<file path="config.mk">
export PLATFORM = ihp-sg13g2
export DESIGN_NAME = vending_machine_multi_flat
export DESIGN_NICKNAME = d
export VERILOG_FILES = /design/src/rtl/vending_machine_multi_pkg.sv /design/src/rtl/vending_machine_multi_if.sv /design/src/rtl/vending_machine_multi_price_table.sv /design/src/rtl/vending_machine_multi.sv /design/src/flat_wrapper.sv
export SDC_FILE = /design/constraint.sdc
export NUM_CORES = 1
export LEC_CHECK = 0
export CORE_UTILIZATION = 45
export CTS_CLUSTER_SIZE = 4
export DETAILED_ROUTE_END_ITERATION = 12
export DONT_BUFFER_PORTS = 1
export PLACE_DENSITY_LB_ADDON = 0.2
export REMOVE_ABC_BUFFERS = 1
export SLEW_MARGIN = 20
export SYNTH_ARGS = -nofsm -noshare
export SYNTH_HDL_FRONTEND = slang
export SYNTH_HIERARCHICAL = 1
export SYNTH_SLANG_ARGS = --single-unit
</file>
<file path="constraint.sdc">
create_clock -name clk -period 7.32 [get_ports clk]
set_clock_uncertainty 0.1 [all_clocks]
set_input_delay 1.098 -clock clk [delete_from_list [all_inputs] [get_ports clk]]
set_output_delay 1.098 -clock clk [all_outputs]
set_load 0.01 [all_outputs]
</file>
<file path="src/rtl/vending_machine_multi_pkg.sv">
`default_nettype none
// +----------------------------------------------------------------------------+
// | Package  : vending_pkg                                                     |
// | Purpose  : FSM state encoding and default sizing for vending_machine_multi |
// | Revision : 1.0                                                             |
// +----------------------------------------------------------------------------+
package vending_pkg;

  typedef enum logic [1:0] {
    IDLE    = 2'd0,
    COLLECT = 2'd1,
    VEND    = 2'd2,
    CHANGE  = 2'd3
  } state_t;

  localparam int DEF_NUM_PROD   = 4;
  localparam int DEF_CREDIT_W   = 8;
  localparam int STOCK_W        = 8;
  localparam logic [STOCK_W-1:0] STOCK_INIT = 8'd10;

endpackage
`default_nettype wire

</file>
<file path="src/rtl/vending_machine_multi_if.sv">
`default_nettype none
// +----------------------------------------------------------------------------+
// | Interface : vending_machine_multi_if                                       |
// | Purpose   : front-end / dispenser signal bundle; VM_STOCK_COUNT_EN adds    |
// |             restock inputs and sold_out flags                              |
// | Revision  : 1.0                                                            |
// +----------------------------------------------------------------------------+
interface vending_machine_multi_if #(
  parameter int NUM_PROD = 4,
  parameter int CREDIT_W = 8,
  parameter int SEL_W    = $clog2(NUM_PROD)
);
  logic                coin_valid;
  logic [CREDIT_W-1:0] coin_value;
  logic                sel_valid;
  logic [SEL_W-1:0]    sel_id;
  logic                cancel_request;
  logic                price_wr_en;
  logic [SEL_W-1:0]    price_wr_id;
  logic [CREDIT_W-1:0] price_wr_data;
  logic                product_dispensed;
  logic [SEL_W-1:0]    dispensed_id;
  logic                change_dispensed;
  logic [CREDIT_W-1:0] refund_amount;
  logic                coin_reject;
  logic [CREDIT_W-1:0] credit;
  logic                busy;
`ifdef VM_STOCK_COUNT_EN
  logic                restock_en;
  logic [SEL_W-1:0]    restock_id;
  logic [7:0]          restock_qty;
  logic [NUM_PROD-1:0] sold_out;
`endif

  modport master (
    output coin_valid, coin_value, sel_valid, sel_id, cancel_request,
           price_wr_en, price_wr_id, price_wr_data,
    input  product_dispensed, dispensed_id, change_dispensed, refund_amount,
           coin_reject, credit, busy
`ifdef VM_STOCK_COUNT_EN
    , output restock_en, restock_id, restock_qty
    , input  sold_out
`endif
  );

  modport slave (
    input  coin_valid, coin_value, sel_valid, sel_id, cancel_request,
           price_wr_en, price_wr_id, price_wr_data,
    output product_dispensed, dispensed_id, change_dispensed, refund_amount,
           coin_reject, credit, busy
`ifdef VM_STOCK_COUNT_EN
    , input  restock_en, restock_id, restock_qty
    , output sold_out
`endif
  );

endinterface
`default_nettype wire

</file>
<file path="src/rtl/vending_machine_multi_price_table.sv">
`default_nettype none
// +----------------------------------------------------------------------------+
// | Module   : vm_price_table                                                  |
// | Purpose  : NUM_PROD x CREDIT_W price register file, one write, async read  |
// | Revision : 1.0                                                             |
// +----------------------------------------------------------------------------+
module vm_price_table #(
  parameter int NUM_PROD = 4,
  parameter int SEL_W    = $clog2(NUM_PROD),
  parameter int CREDIT_W = 8,
  parameter logic [NUM_PROD*CREDIT_W-1:0] PRICE_INIT = '0
) (
  input  logic                clk,
  input  logic                reset,
  input  logic                wr_en,
  input  logic [SEL_W-1:0]    wr_id,
  input  logic [CREDIT_W-1:0] wr_data,
  input  logic [SEL_W-1:0]    rd_id,
  output logic [CREDIT_W-1:0] rd_data
);
  localparam logic [SEL_W:0] NUM_PROD_W = (SEL_W+1)'(NUM_PROD);

  logic [CREDIT_W-1:0] prices [NUM_PROD];

  always_ff @(posedge clk) begin
    if (!reset) begin
      for (int i = 0; i < NUM_PROD; i++)
        prices[i] <= PRICE_INIT[i*CREDIT_W +: CREDIT_W];
    end else if (wr_en) begin
      for (int i = 0; i < NUM_PROD; i++)
        if (wr_id == SEL_W'(i))
          prices[i] <= wr_data;
    end
  end

  assign rd_data = ({1'b0, rd_id} < NUM_PROD_W) ? prices[rd_id] : '0;

endmodule
`default_nettype wire

</file>
<file path="src/rtl/vending_machine_multi.sv">
`default_nettype none
// +----------------------------------------------------------------------------+
// | Module   : vending_machine_multi                                           |
// | Purpose  : N-product vending controller with credit, change and refund.    |
// |            Optional macro VM_STOCK_COUNT_EN adds per-product stock.        |
// | Revision : 1.0                                                             |
// +----------------------------------------------------------------------------+
module vending_machine_multi
  import vending_pkg::*;
#(
  parameter int NUM_PROD = DEF_NUM_PROD,
  parameter int SEL_W    = $clog2(NUM_PROD),
  parameter int CREDIT_W = DEF_CREDIT_W,
  parameter logic [NUM_PROD*CREDIT_W-1:0] PRICE_INIT = {8'd15, 8'd10, 8'd5, 8'd5},
  parameter logic [CREDIT_W-1:0] CREDIT_MAX = 8'd200
) (
  input logic                   clk,
  input logic                   reset,
  vending_machine_multi_if.slave bus
);
  localparam logic [SEL_W:0] NUM_PROD_W = (SEL_W+1)'(NUM_PROD);

  state_t              r_state, w_state_nx;
  logic [CREDIT_W-1:0] r_credit, w_credit_nx;
  logic [CREDIT_W-1:0] r_remainder, w_rem_nx;
  logic [CREDIT_W-1:0] w_total, w_price;
  logic [CREDIT_W:0]   w_coin_sum;
  logic                w_open, w_coin_ok, w_coin_rej, w_sel_ok, w_cancel;
  logic                w_sel_in_range, w_stock_ok, w_price_we;

  logic                r_pd, w_pd_nx;
  logic [SEL_W-1:0]    r_did, w_did_nx;
  logic                r_cd, w_cd_nx;
  logic [CREDIT_W-1:0] r_refund, w_refund_nx;
  logic                r_rej, w_rej_nx;
  logic                r_busy, w_busy_nx;

  assign w_price_we = bus.price_wr_en && (r_state == IDLE) && (r_credit == '0);

  vm_price_table #(
    .NUM_PROD   (NUM_PROD),
    .SEL_W      (SEL_W),
    .CREDIT_W   (CREDIT_W),
    .PRICE_INIT (PRICE_INIT)
  ) u_price_table (
    .clk     (clk),
    .reset   (reset),
    .wr_en   (w_price_we),
    .wr_id   (bus.price_wr_id),
    .wr_data (bus.price_wr_data),
    .rd_id   (bus.sel_id),
    .rd_data (w_price)
  );

  // Credit seen by a select already includes a coin accepted in the same cycle.
  assign w_open         = (r_state == IDLE) || (r_state == COLLECT);
  assign w_coin_sum     = {1'b0, r_credit} + {1'b0, bus.coin_value};
  assign w_coin_ok      = bus.coin_valid && w_open && (w_coin_sum <= {1'b0, CREDIT_MAX});
  assign w_coin_rej     = bus.coin_valid && !w_coin_ok;
  assign w_total        = w_coin_ok ? w_coin_sum[CREDIT_W-1:0] : r_credit;
  assign w_sel_in_range = {1'b0, bus.sel_id} < NUM_PROD_W;
  assign w_cancel       = bus.cancel_request && w_open;
  assign w_sel_ok       = bus.sel_valid && w_open && w_sel_in_range && w_stock_ok
                          && (w_total >= w_price);

`ifdef VM_STOCK_COUNT_EN
  logic [STOCK_W-1:0] r_stock     [NUM_PROD];
  logic [STOCK_W-1:0] w_stock_nx  [NUM_PROD];
  logic [STOCK_W:0]   w_stock_sum [NUM_PROD];

  assign w_stock_ok = w_sel_in_range && (r_stock[bus.sel_id] != '0);

  // A vend always has stock >= 1, so the decrement cannot underflow.
  always_comb begin
    for (int i = 0; i < NUM_PROD; i++) begin
      w_stock_sum[i] = {1'b0, r_stock[i]}
                     - (((r_state == VEND) && (r_did == SEL_W'(i))) ? 9'd1 : 9'd0)
                     + ((bus.restock_en && (bus.restock_id == SEL_W'(i)))
                        ? {1'b0, bus.restock_qty} : 9'd0);
      w_stock_nx[i]  = w_stock_sum[i][STOCK_W] ? {STOCK_W{1'b1}} : w_stock_sum[i][STOCK_W-1:0];
    end
  end

  always_ff @(posedge clk) begin
    for (int i = 0; i < NUM_PROD; i++)
      r_stock[i] <= (!reset) ? STOCK_INIT : w_stock_nx[i];
  end

  for (genvar g = 0; g < NUM_PROD; g++) begin : g_sold_out
    assign bus.sold_out[g] = (r_stock[g] == '0);
  end
`else
  assign w_stock_ok = 1'b1;
`endif

  always_ff @(posedge clk) begin
    if (!reset) r_state <= IDLE;
    else        r_state <= w_state_nx;
  end

  always_comb begin
    w_state_nx = r_state;
    case (r_state)
      IDLE, COLLECT: begin
        if (w_cancel)       w_state_nx = (w_total != '0) ? CHANGE : IDLE;
        else if (w_sel_ok)  w_state_nx = VEND;
        else if (w_coin_ok) w_state_nx = COLLECT;
      end
      VEND:    w_state_nx = (r_remainder != '0) ? CHANGE : IDLE;
      CHANGE:  w_state_nx = IDLE;
      default: w_state_nx = IDLE;
    endcase
  end

  // Credit tracks what is still owed: the remainder through VEND and CHANGE.
  always_comb begin
    w_credit_nx = r_credit;
    w_rem_nx    = r_remainder;
    case (r_state)
      IDLE, COLLECT: begin
        if (w_cancel) begin
          w_credit_nx = w_total;
          w_rem_nx    = w_total;
        end else if (w_sel_ok) begin
          w_credit_nx = w_total - w_price;
          w_rem_nx    = w_total - w_price;
        end else begin
          w_credit_nx = w_total;
        end
      end
      CHANGE: begin
        w_credit_nx = '0;
        w_rem_nx    = '0;
      end
      default: ;
    endcase
  end

  always_comb begin
    w_pd_nx     = (w_state_nx == VEND);
    w_did_nx    = w_pd_nx ? bus.sel_id : '0;
    w_cd_nx     = (w_state_nx == CHANGE);
    w_refund_nx = w_cd_nx ? w_rem_nx : '0;
    w_rej_nx    = w_coin_rej;
    w_busy_nx   = w_pd_nx || w_cd_nx;
  end

  always_ff @(posedge clk) begin
    if (!reset) begin
      r_credit    <= '0;
      r_remainder <= '0;
      r_pd        <= 1'b0;
      r_did       <= '0;
      r_cd        <= 1'b0;
      r_refund    <= '0;
      r_rej       <= 1'b0;
      r_busy      <= 1'b0;
    end else begin
      r_credit    <= w_credit_nx;
      r_remainder <= w_rem_nx;
      r_pd        <= w_pd_nx;
      r_did       <= w_did_nx;
      r_cd        <= w_cd_nx;
      r_refund    <= w_refund_nx;
      r_rej       <= w_rej_nx;
      r_busy      <= w_busy_nx;
    end
  end

  assign bus.product_dispensed = r_pd;
  assign bus.dispensed_id      = r_did;
  assign bus.change_dispensed  = r_cd;
  assign bus.refund_amount     = r_refund;
  assign bus.coin_reject       = r_rej;
  assign bus.credit            = r_credit;
  assign bus.busy              = r_busy;

endmodule
`default_nettype wire

</file>
<file path="src/flat_wrapper.sv">
// flat-port wrapper written by rule: the top's interface ports become plain ports
module vending_machine_multi_flat import vending_pkg::*;
#(
  parameter int NUM_PROD = DEF_NUM_PROD,
  parameter int SEL_W    = $clog2(NUM_PROD),
  parameter int CREDIT_W = DEF_CREDIT_W,
  parameter logic [NUM_PROD*CREDIT_W-1:0] PRICE_INIT = {8'd15, 8'd10, 8'd5, 8'd5},
  parameter logic [CREDIT_W-1:0] CREDIT_MAX = 8'd200
)
  (clk, reset, bus_coin_valid, bus_coin_value, bus_sel_valid, bus_sel_id, bus_cancel_request, bus_price_wr_en, bus_price_wr_id, bus_price_wr_data, bus_product_dispensed, bus_dispensed_id, bus_change_dispensed, bus_refund_amount, bus_coin_reject, bus_credit, bus_busy);
  vending_machine_multi_if #(.NUM_PROD(NUM_PROD), .CREDIT_W(CREDIT_W), .SEL_W(SEL_W)) bus_i ();
  input logic clk;
  input logic reset;
  input wire logic [$bits(bus_i.coin_valid)-1:0] bus_coin_valid;
  input wire logic [$bits(bus_i.coin_value)-1:0] bus_coin_value;
  input wire logic [$bits(bus_i.sel_valid)-1:0] bus_sel_valid;
  input wire logic [$bits(bus_i.sel_id)-1:0] bus_sel_id;
  input wire logic [$bits(bus_i.cancel_request)-1:0] bus_cancel_request;
  input wire logic [$bits(bus_i.price_wr_en)-1:0] bus_price_wr_en;
  input wire logic [$bits(bus_i.price_wr_id)-1:0] bus_price_wr_id;
  input wire logic [$bits(bus_i.price_wr_data)-1:0] bus_price_wr_data;
  output wire logic [$bits(bus_i.product_dispensed)-1:0] bus_product_dispensed;
  output wire logic [$bits(bus_i.dispensed_id)-1:0] bus_dispensed_id;
  output wire logic [$bits(bus_i.change_dispensed)-1:0] bus_change_dispensed;
  output wire logic [$bits(bus_i.refund_amount)-1:0] bus_refund_amount;
  output wire logic [$bits(bus_i.coin_reject)-1:0] bus_coin_reject;
  output wire logic [$bits(bus_i.credit)-1:0] bus_credit;
  output wire logic [$bits(bus_i.busy)-1:0] bus_busy;
  assign bus_i.coin_valid = bus_coin_valid;
  assign bus_i.coin_value = bus_coin_value;
  assign bus_i.sel_valid = bus_sel_valid;
  assign bus_i.sel_id = bus_sel_id;
  assign bus_i.cancel_request = bus_cancel_request;
  assign bus_i.price_wr_en = bus_price_wr_en;
  assign bus_i.price_wr_id = bus_price_wr_id;
  assign bus_i.price_wr_data = bus_price_wr_data;
  assign bus_product_dispensed = bus_i.product_dispensed;
  assign bus_dispensed_id = bus_i.dispensed_id;
  assign bus_change_dispensed = bus_i.change_dispensed;
  assign bus_refund_amount = bus_i.refund_amount;
  assign bus_coin_reject = bus_i.coin_reject;
  assign bus_credit = bus_i.credit;
  assign bus_busy = bus_i.busy;
  vending_machine_multi #(.NUM_PROD(NUM_PROD), .SEL_W(SEL_W), .CREDIT_W(CREDIT_W), .PRICE_INIT(PRICE_INIT), .CREDIT_MAX(CREDIT_MAX)) u_core (.clk(clk), .reset(reset), .bus(bus_i));
endmodule
</file>
==> results.txt, run 1 <==
vias in the first global route: 4659
post-CTS sizing: 0
Die H: 178 um
drt wl/cell: 28.7 um
H-tree Lvls: 4
I/O Pins: 48
CP Capture Type: flop
GPL Wtd Cong: 0.481
Setup Crit Path Kind: input port to flop
Core ar.: 19900 sq um
clock root buffer: buf_8
total setup buffers inserted after CTS: 0
PortBufs: 0
critical path's top delay family: compound AO/OA/AOI/OAI gates
Rel. slew slack: 0.757
Area Growth Syn to Fin: 6.54%
most frequent CP cell: buf_1
max incr delay on CP: 0.33 ns
initial core utilization: 0.461
# hold bufs at CTS: 0
Clock Latency Late Sink: 0.29 ns
area of the multi-input gates: 5140 sq um
Max Root-Sink Buffers: 2
# diodes: 0
DIE WIDTH: 178 um
DIE AREA: 31700 sq um
antenna violations before repair: 0
Cell Rows: 37
status: finished, violations left
DRC: 0
RSZ-0062 raised after global routing: false
Gate Count Post-Synth: 639
clock sinks: 63
Static Leakage: 678 nW
total grt overflow: 0
setup violators final: 0
Synth Flop Type: dfrbpq_1
Reg clk slew, reported paths: 0.03 ns
Netlist cell types: 39
violated checks: fanout limit
Synth Register Bits: 63
placed wire-length estimate: 15.3 mm
Slowest-stage cell, CP: o21ai_1
via count of the routed design: 4763
Arr. time, crit path: 4.40 ns
Avg Cell Area, Syn: 14.4 sq um
YS warnings: 5
Req. time, crit path: 7.39 ns
Post-Syn Area: 9190 sq um
Final ANT Viol Nets: 0
largest net degree at the start of global routing: 57
crit start category: input port
layout cell share with drive strength beyond 1: 0.0510
pre-CTS WS: 2.78 ns
critical-path cell list: a22oi_1, o21ai_1, buf_1, a221oi_1, or4_1, a22oi_1, buf_1, nor4_1, nor4_2, o21ai_1, a221oi_1, buf_1, nand3_1, and3_1, nor2_2, buf_1, mux2_1, a21o_1
HP Class: flop to flop
max-fanout violation count: 1
routed wire length: 19.7 mm
first-pass GRT wire length: 31.0 mm
Setup TNS: 0 ns
Max Slew Vio Count: 0
tap cells: 0
final hold vios: 0
period utilization: 0.591
PwrDens: 170 nW/um^2
Iteration-0 DRC Markers: 309
VDD IR-drop max: 0.00172 V
Crit path buffers/inverters: 4
TritonCTS clock tree: built
worst-margin pin slew: 0.610 ns
first drt pass iteration count: 4
# fillers: 1201
Final min period: 4.33 ns
sequential fraction of the synthesis area: 0.336
CP max FO: 8
Register Area: 3090 sq um
Max Cap Violations: 0
GRT Util Overall: 0.0857
CTS buffer count: 17
setup ws final: 2.99 ns
layout net count: 713
FMAX: 231 MHz
routed vias/inst: 6.94
## synthesized netlist by cell type (all sizes together), types with 17 or more instances
master   n  share of area
nor2    51          0.043
nor4    20          0.028
buf     56          0.084
nand3   32          0.032
a21o    19          0.026
inv     33          0.020
a21oi   41          0.042
xnor2   23          0.036
dfrbpq  63           0.34
nor3    17          0.019
and2    23          0.023
nor2b   18          0.018
nand2   63          0.050
o21ai   71          0.070
## area by class of cell
| cell class | instances | share of cell area |
|---|---|---|
| Multi-Input combinational cell | 485 | 0.525 |
| Tie cell | 63 | 0.0467 |
| Timing Repair Buffer | 24 | 0.0178 |
| Sequential cell | 63 | 0.315 |
| Clock buffer | 17 | 0.0765 |
| Inverter | 33 | 0.0183 |
| Clock inverter | 1 | 0.000556 |
## worst reg2reg max path, stage by stage (launching register included)
cell and delay [ns]:
dfrbpq_1 0.30, a22oi_1 0.15, o21ai_1 0.33, buf_1 0.24, a221oi_1 0.11, or4_1 0.19, a22oi_1 0.23, buf_1 0.25
nor4_1 0.11, nor4_2 0.26, o21ai_1 0.15, a221oi_1 0.23, buf_1 0.21, nand3_1 0.13, and3_1 0.18, nor2_2 0.10
buf_1 0.20, mux2_1 0.20, a21o_1 0.12
## report_power, final
group / switching, mW / total [mW] / internal [mW]
clock network: 0.127 / 0.454 / 0.327
logic: 0.407 / 0.633 / 0.226
registers: 0.0387 / 0.582 / 0.543
## registers in the layout, summed over array words and instances, names as in the netlist
signal / cells
u_core/bus.refund_amount: 8
u_core/bus.product_dispensed: 1
u_core/bus.credit: 8
u_core/u_price_table/prices: 32
u_core/bus.coin_reject: 1
u_core/r_state: 2
u_core/r_remainder: 8
u_core/bus.change_dispensed: 1
u_core/bus.dispensed_id: 2
## logic make-up (layout without fill, tap and decap cells)
family | after synthesis | in the layout | synth area share
simple gates | 273 | 273 | 0.274
compound gates | 163 | 163 | 0.182
buf+inv | 89 | 75 | 0.103
flops | 63 | 63 | 0.336
xor+xnor | 28 | 28 | 0.0442
mux | 21 | 21 | 0.0588
other cells | 2 | 63 | 0.00158
## placed cells by master (no fill, tap or decap), types with 17 or more instances in the layout
master	Yosys	layout
o21ai_1	71	71
nor2b_1	17	17
buf_1	18	24
nand2_1	62	62
dfrbpq_1	63	63
nor2_1	45	45
xnor2_1	23	23
a21o_1	19	19
tiehi	2	63
and2_1	23	23
inv_1	33	34
a21oi_1	39	39
nand3_1	32	32
## routing by layer
layer	vias up	routed length, um	global-route usage
Metal3	245	8620	0.134
Metal5	-	20	0
Metal1	2316	-	-
Metal4	4	1230	0.00271
Metal2	2198	9820	0.215
## stage by stage
stage | instances | util | hold WS (ns) | power (mW) | cell area [sq um]
after floorplan | 644 | - | 0.163 | 1.03 | 8860
after global placement | 668 | 0.453 | 0.175 | 1.20 | 9040
after detailed placement | 668 | 0.453 | 0.180 | 1.21 | 9040
after CTS | 686 | 0.491 | 0.187 | 1.67 | 9790
after global routing | 686 | 0.491 | 0.204 | 1.76 | 9790
final | 686 | 0.491 | 0.185 | 1.67 | 9790
## final timing paths
path | cells past startpoint | end | slack (ns) | start
setup / recovery | 18 | u_core/bus.credit[3] | 2.99 | bus_coin_value[1]
hold / removal | 2 | u_core/u_price_table/prices[2][2] | 0.19 | u_core/u_price_table/prices[2][2]
setup reg to reg | 18 | u_core/bus.credit[3] | 3.43 | u_core/bus.credit[1]
hold reg to reg | 2 | u_core/u_price_table/prices[2][2] | 0.19 | u_core/u_price_table/prices[2][2]
Power figures use the tool's default switching activity.
==> inputs of run 2 (changes only) <==
ABC_AREA = 1   (was not set)
clock period = 3.5 ns   (was 7.32 ns; I/O delays follow)
==> run 2 against run 1 <==
Net effect:
- the run still ends with fanout limit unresolved
- synthesized cell count shrank 26%
- largest cell class unchanged
- final cell count decreased by 19%
- register-to-register slack lost 3.0 ns
- critical endpoint is now u_core/bus.credit[4]
- clock power up 19%
- routed wire length fell by 36%
- largest power group is now sequential cells
==> results.txt, run 2 <==
status: finished, violations left
violated checks: fanout limit
max incr delay on CP: 0.34 ns
placed wire-length estimate: 10.0 mm
Post-Syn Area: 6680 sq um
wl on Metal2: 6.67 mm
Finished Core Util: 0.528
largest net degree at the start of global routing: 29
clock root buffer: buf_4
Netlist cell types: 31
layout cell share with drive strength beyond 1: 0.0808
FMAX: 325 MHz
routed vias/inst: 5.72
Worst Reg-to-Reg Cells: 28
RSZ-0062 raised after global routing: false
setup violators final: 0
antenna violations before repair: 0
YS warnings: 5
Reg clk slew, reported paths: 0.03 ns
# fillers: 855
crit start category: flop
Req. time, crit path: 3.61 ns
GRT Util Overall: 0.0741
Max Slew Vio Count: 0
first drt pass iteration count: 4
Area Growth Syn to Fin: 12.6%
most frequent cells in the layout: nand2_1 (123), dfrbpq_1 (63), tiehi (63)
layout net count: 584
via count of the routed design: 3187
first-pass GRT wire length: 20.5 mm
Final min period: 3.07 ns
reg2reg start: u_core/bus.credit[0]
total grt overflow: 0
count leader, synth: nand2_1
Slowest-stage cell, CP: o21ai_1
clock sinks: 63
commonest non-fill, non-tap cell in the layout: nand2_1
GPL Wtd Cong: 0.471
Most flops, register: u_core/u_price_table/prices
Area after DPL: 7120 sq um
CP max FO: 7
TritonCTS clock tree: built
Arr. time, crit path: 3.18 ns
CP Capture Type: flop
HP Class: input port to flop
Setup Crit Path Kind: flop to flop
Iteration-0 DRC Markers: 135
Static Leakage: 443 nW
design area: 7520 sq um
Register Area: 3090 sq um
Final ANT Viol Nets: 0
CTS buffer count: 17
period utilization: 0.878
Rel. slew slack: 0.851
Commonest cells post-synth: nand2_1 (124), dfrbpq_1 (63), a21oi_1 (47), inv_1 (31), nand3_1 (30)
Clock Latency Late Sink: 0.33 ns
PwrDens: 341 nW/um^2
Core ar.: 14200 sq um
largest area contributor in the netlist: dfrbpq_1
Gate Count Post-Synth: 474
tap cells: 0
Cell Rows: 31
Synth Flop Type: dfrbpq_1
# diodes: 0
DRC: 0
PortBufs: 0
most frequent CP cell: nand2_2
Die H: 157 um
Avg Cell Area, Syn: 14.1 sq um
initial core utilization: 0.469
top cells by area, synth: dfrbpq_1 (46%), nand2_1 (13%), a21oi_1 (6.4%)
max reg flops: 32
area share of the largest cell type after synthesis: 0.462
final hold vios: 0
Synth Register Bits: 63
min-delay src: bus_coin_valid
VDD IR-drop max: 0.00907 V
Max Root-Sink Buffers: 2
area of the multi-input gates: 3280 sq um
H-tree Lvls: 4
DIE WIDTH: 157 um
Setup TNS: 0 ns
Metal4 Routed Length: 510 um
Tot Pwr: 2.56 mW
drt wl/cell: 22.8 um
crit path from: u_core/bus.credit[0]
hold-critical path depth: 1
I/O Pins: 48
routed wire length: 12.7 mm
worst-margin pin slew: 0.375 ns
DIE AREA: 24600 sq um
sequential fraction of the synthesis area: 0.462
Max Cap Violations: 0
WL Metal3: 5.50 mm
vias in the first global route: 3246
max-fanout violation count: 1
[run 2: cell types whose count changed in the layout (fill, tap and decap cells not counted), moves of 16 or more]
cell,delta
a21o_1,-18
o21ai_1,-56
buf_16,-16
nand2_1,+61
and2_1,-21
nand2_2,+18
a221oi_1,-16
nor2_1,-16
[run 2: final cells by class]
type,instances,area share
clock inverter,1,0.000724
sequential,63,0.410
multi-input combinational,364,0.436
clock buffer,17,0.0521
inverter,32,0.0234
timing repair buffer,17,0.0164
tie,63,0.0608
[run 2: worst max-delay path, delay by kind of cell (launching register included)]
| family | cells | cell delay (ns) |
|---|---|---|
| DFF | 1 | 0.26 |
| buffers and inverters | 1 | 0.15 |
| xor gates and xnor gates | 2 | 0.31 |
| AOI/OAI and AO/OA | 4 | 0.68 |
| and+or+nand+nor | 21 | 1.47 |
[run 2: path summary, 6_finish.rpt]
path | to | slack, ns
worst max-delay path | u_core/bus.credit[4] | 0.43
worst min-delay path | u_core/bus.coin_reject | 0.19
worst max register to register | u_core/bus.credit[4] | 0.43
worst min register to register | u_core/u_price_table/prices[2][4] | 0.19
[run 2: metal layers]
| layer | global-route usage | share of wire | up-vias |
|---|---|---|---|
| Metal3 | 0.117 | 0.43 | 74 |
| Metal4 | 0.000185 | 0.040 | 2 |
| Metal2 | 0.187 | 0.53 | 1397 |
| Metal5 | 0 | 0.00063 | - |
| Metal1 | - | - | 1714 |
[run 2: power breakdown]
group | switching (mW) | internal [mW] | total [mW]
registers | 0.0842 | 1.13 | 1.22
logic | 0.504 | 0.300 | 0.804
clock network | 0.197 | 0.344 | 0.542
total | 0.785 | 1.78 | 2.56
[run 2: logic make-up after synthesis]
kind of cell    count (synthesis)  share of synthesized area
simple gates                  268                      0.338
compound gates                 74                      0.105
flops                          63                      0.462
buf+inv                        45                     0.0451
xor+xnor                       22                     0.0478
other cells                     2                    0.00217
[run 2: metrics by stage]
stage / worst slack, ns / instances / hold slack [ns]
final: 0.426 / 557 / 0.188
after CTS: 0.418 / 557 / 0.172
after global placement: 0.324 / 539 / 0.180
after global routing: 0.0608 / 557 / 0.154
after detailed placement: 0.205 / 539 / 0.184
after floorplan: 0.485 / 522 / 0.169
[run 2: timing repair]
item,4_1_cts,5_1_grt
hold buffers,0,0
resized for setup,0,1
setup buffers,0,0
endpoints found under the setup margin,0,1
==> inputs of run 3 (changes only) <==
CORE_ASPECT_RATIO = 1.25   (was not set)
==> run 3 against run 2 <==
Net effect:
- the run still ends with fanout limit unresolved
- non-clock buffer count did not move
- via count rose by 4.4%
- sequential cell count did not move
- fmax fell by 0.61%
- sequential power barely moved
- sequential share of layout area barely moved
- combinational power rose by 2%
==> results.txt, run 3 (synthesized netlist as in run 2, its figures left out) <==
HP Class: flop to flop
TritonCTS clock tree: built
first drt pass iteration count: 4
clock sinks: 63
total setup buffers inserted after CTS: 0
flop-to-flop setup slack: 0.41 ns
clock root buffer: buf_4
Worst Reg-to-Reg Cells: 33
Static Leakage: 453 nW
post-CTS sizing: 0
violated checks: fanout limit
antenna violations before repair: 0
# hold bufs at CTS: 0
Setup TNS: 0 ns
hold endpoint: u_core/u_price_table/prices[2][0]
placed wire-length estimate: 10.2 mm
CTS buffer count: 17
Max Root-Sink Buffers: 2
r2r endpoint: u_core/bus.credit[7]
RSZ-0062 raised after global routing: false
via count of the routed design: 3326
GPL Wtd Cong: 0.479
reg2reg start: u_core/bus.credit[0]
max incr delay on CP: 0.26 ns
Register Area: 3090 sq um
layout cell share with drive strength beyond 1: 0.0808
FMAX: 323 MHz
routed wire length: 13.0 mm
layout net count: 584
Area Growth Syn to Fin: 12.6%
max reg flops: 32
final hold vios: 0
setup violators final: 0
Final ANT Viol Nets: 0
most frequent CP cell: nand2_2
Clock Latency Late Sink: 0.33 ns
I/O Pins: 48
Die H: 171 um
Most flops, register: u_core/u_price_table/prices
period utilization: 0.884
Req. time, crit path: 3.59 ns
Reg clk slew, reported paths: 0.03 ns
Max Cap Violations: 0
wl on Metal2: 6.91 mm
worst-margin pin slew: 0.286 ns
PwrDens: 342 nW/um^2
Setup Crit Path Kind: flop to flop
PortBufs: 0
area of the multi-input gates: 3280 sq um
min-delay src: u_core/u_price_table/prices[2][0]
DIE AREA: 24600 sq um
tap cells: 0
Metal4 Routed Length: 847 um
VDD IR-drop max: 0.00288 V
Arr. time, crit path: 3.18 ns
first-pass GRT wire length: 20.4 mm
Tot Pwr: 2.57 mW
# fillers: 860
drt wl/cell: 23.3 um
Iteration-0 DRC Markers: 206
GRT Util Overall: 0.0746
Slowest-stage cell, CP: dfrbpq_1
Core ar.: 14400 sq um
DRC: 0
setup ws final: 0.407 ns
largest net degree at the start of global routing: 29
max-fanout violation count: 1
crit start category: flop
H-tree Lvls: 4
most frequent cells in the layout: nand2_1 (124), dfrbpq_1 (63), tiehi (63)
Rel. slew slack: 0.886
pre-CTS WS: 0.226 ns
WL Metal3: 5.24 mm
CP Capture Type: flop
routed vias/inst: 5.97
status: finished, violations left
hold-critical path depth: 2
total grt overflow: 0
Max Slew Vio Count: 0
DIE WIDTH: 144 um
Cell Rows: 35
# diodes: 0
initial core utilization: 0.465
commonest non-fill, non-tap cell in the layout: nand2_1
Final min period: 3.09 ns
vias in the first global route: 3132
CP max FO: 8
-- run 3: cell types whose count changed in the layout (fill, tap and decap cells not counted) --
cell	change
buf_2	+1
buf_1	-1
nand2_2	-1
nand2_1	+1
-- run 3: power breakdown --
part | total, mW | internal, mW | switching (mW)
clock network | 0.538 | 0.344 | 0.194
logic | 0.818 | 0.302 | 0.517
registers | 1.21 | 1.13 | 0.0818
-- run 3: worst max path at each step --
| stage | start | endpoint | slack [ns] |
|---|---|---|---|
| final | u_core/bus.credit[0] | u_core/bus.credit[7] | 0.41 |
| after floorplan | bus_coin_value[0] | u_core/bus.dispensed_id[0] | 0.48 |
| after global placement | bus_coin_value[0] | u_core/bus.refund_amount[0] | 0.37 |
| after detailed placement | bus_coin_value[0] | u_core/bus.credit[5] | 0.23 |
| after CTS | u_core/bus.credit[0] | u_core/bus.credit[5] | 0.45 |
| after global routing | u_core/bus.credit[0] | u_core/bus.credit[7] | 0.08 |
-- run 3: worst max-delay path: cells and delay by family (launching register included) --
family / cells / cell delay [ns]
buffers and inverters: 1 / 0.15
AO/OA/AOI/OAI: 3 / 0.38
flip-flops: 1 / 0.26
AND/OR/NAND/NOR: 29 / 2.05
-- run 3: routing by layer --
layer | global-route usage | share of wire | vias to the layer above
Metal1 | - | - | 1714
Metal2 | 0.199 | 0.53 | 1461
Metal3 | 0.108 | 0.40 | 149
Metal4 | 0.000926 | 0.065 | 2
Metal5 | 0 | 0.00085 | -
-- run 3: layout make-up --
| cell class | instances | share of cell area |
|---|---|---|
| Multi-Input combinational cell | 364 | 0.436 |
| Sequential cell | 63 | 0.410 |
| Tie cell | 63 | 0.0608 |
| Clock buffer | 17 | 0.0521 |
| Inverter | 32 | 0.0234 |
| Timing Repair Buffer | 17 | 0.0167 |
| Clock inverter | 1 | 0.000724 |
-- run 3: metrics by stage --
| stage | instance area [sq um] | hold WS, ns | instances | utilization |
|---|---|---|---|---|
| after detailed placement | 7120 | 0.184 | 539 | 0.496 |
| after global routing | 7520 | 0.150 | 557 | 0.524 |
| final | 7520 | 0.190 | 557 | 0.524 |
| after global placement | 7120 | 0.181 | 539 | 0.496 |
| after floorplan | 7000 | 0.169 | 522 | - |
| after CTS | 7520 | 0.179 | 557 | 0.524 |
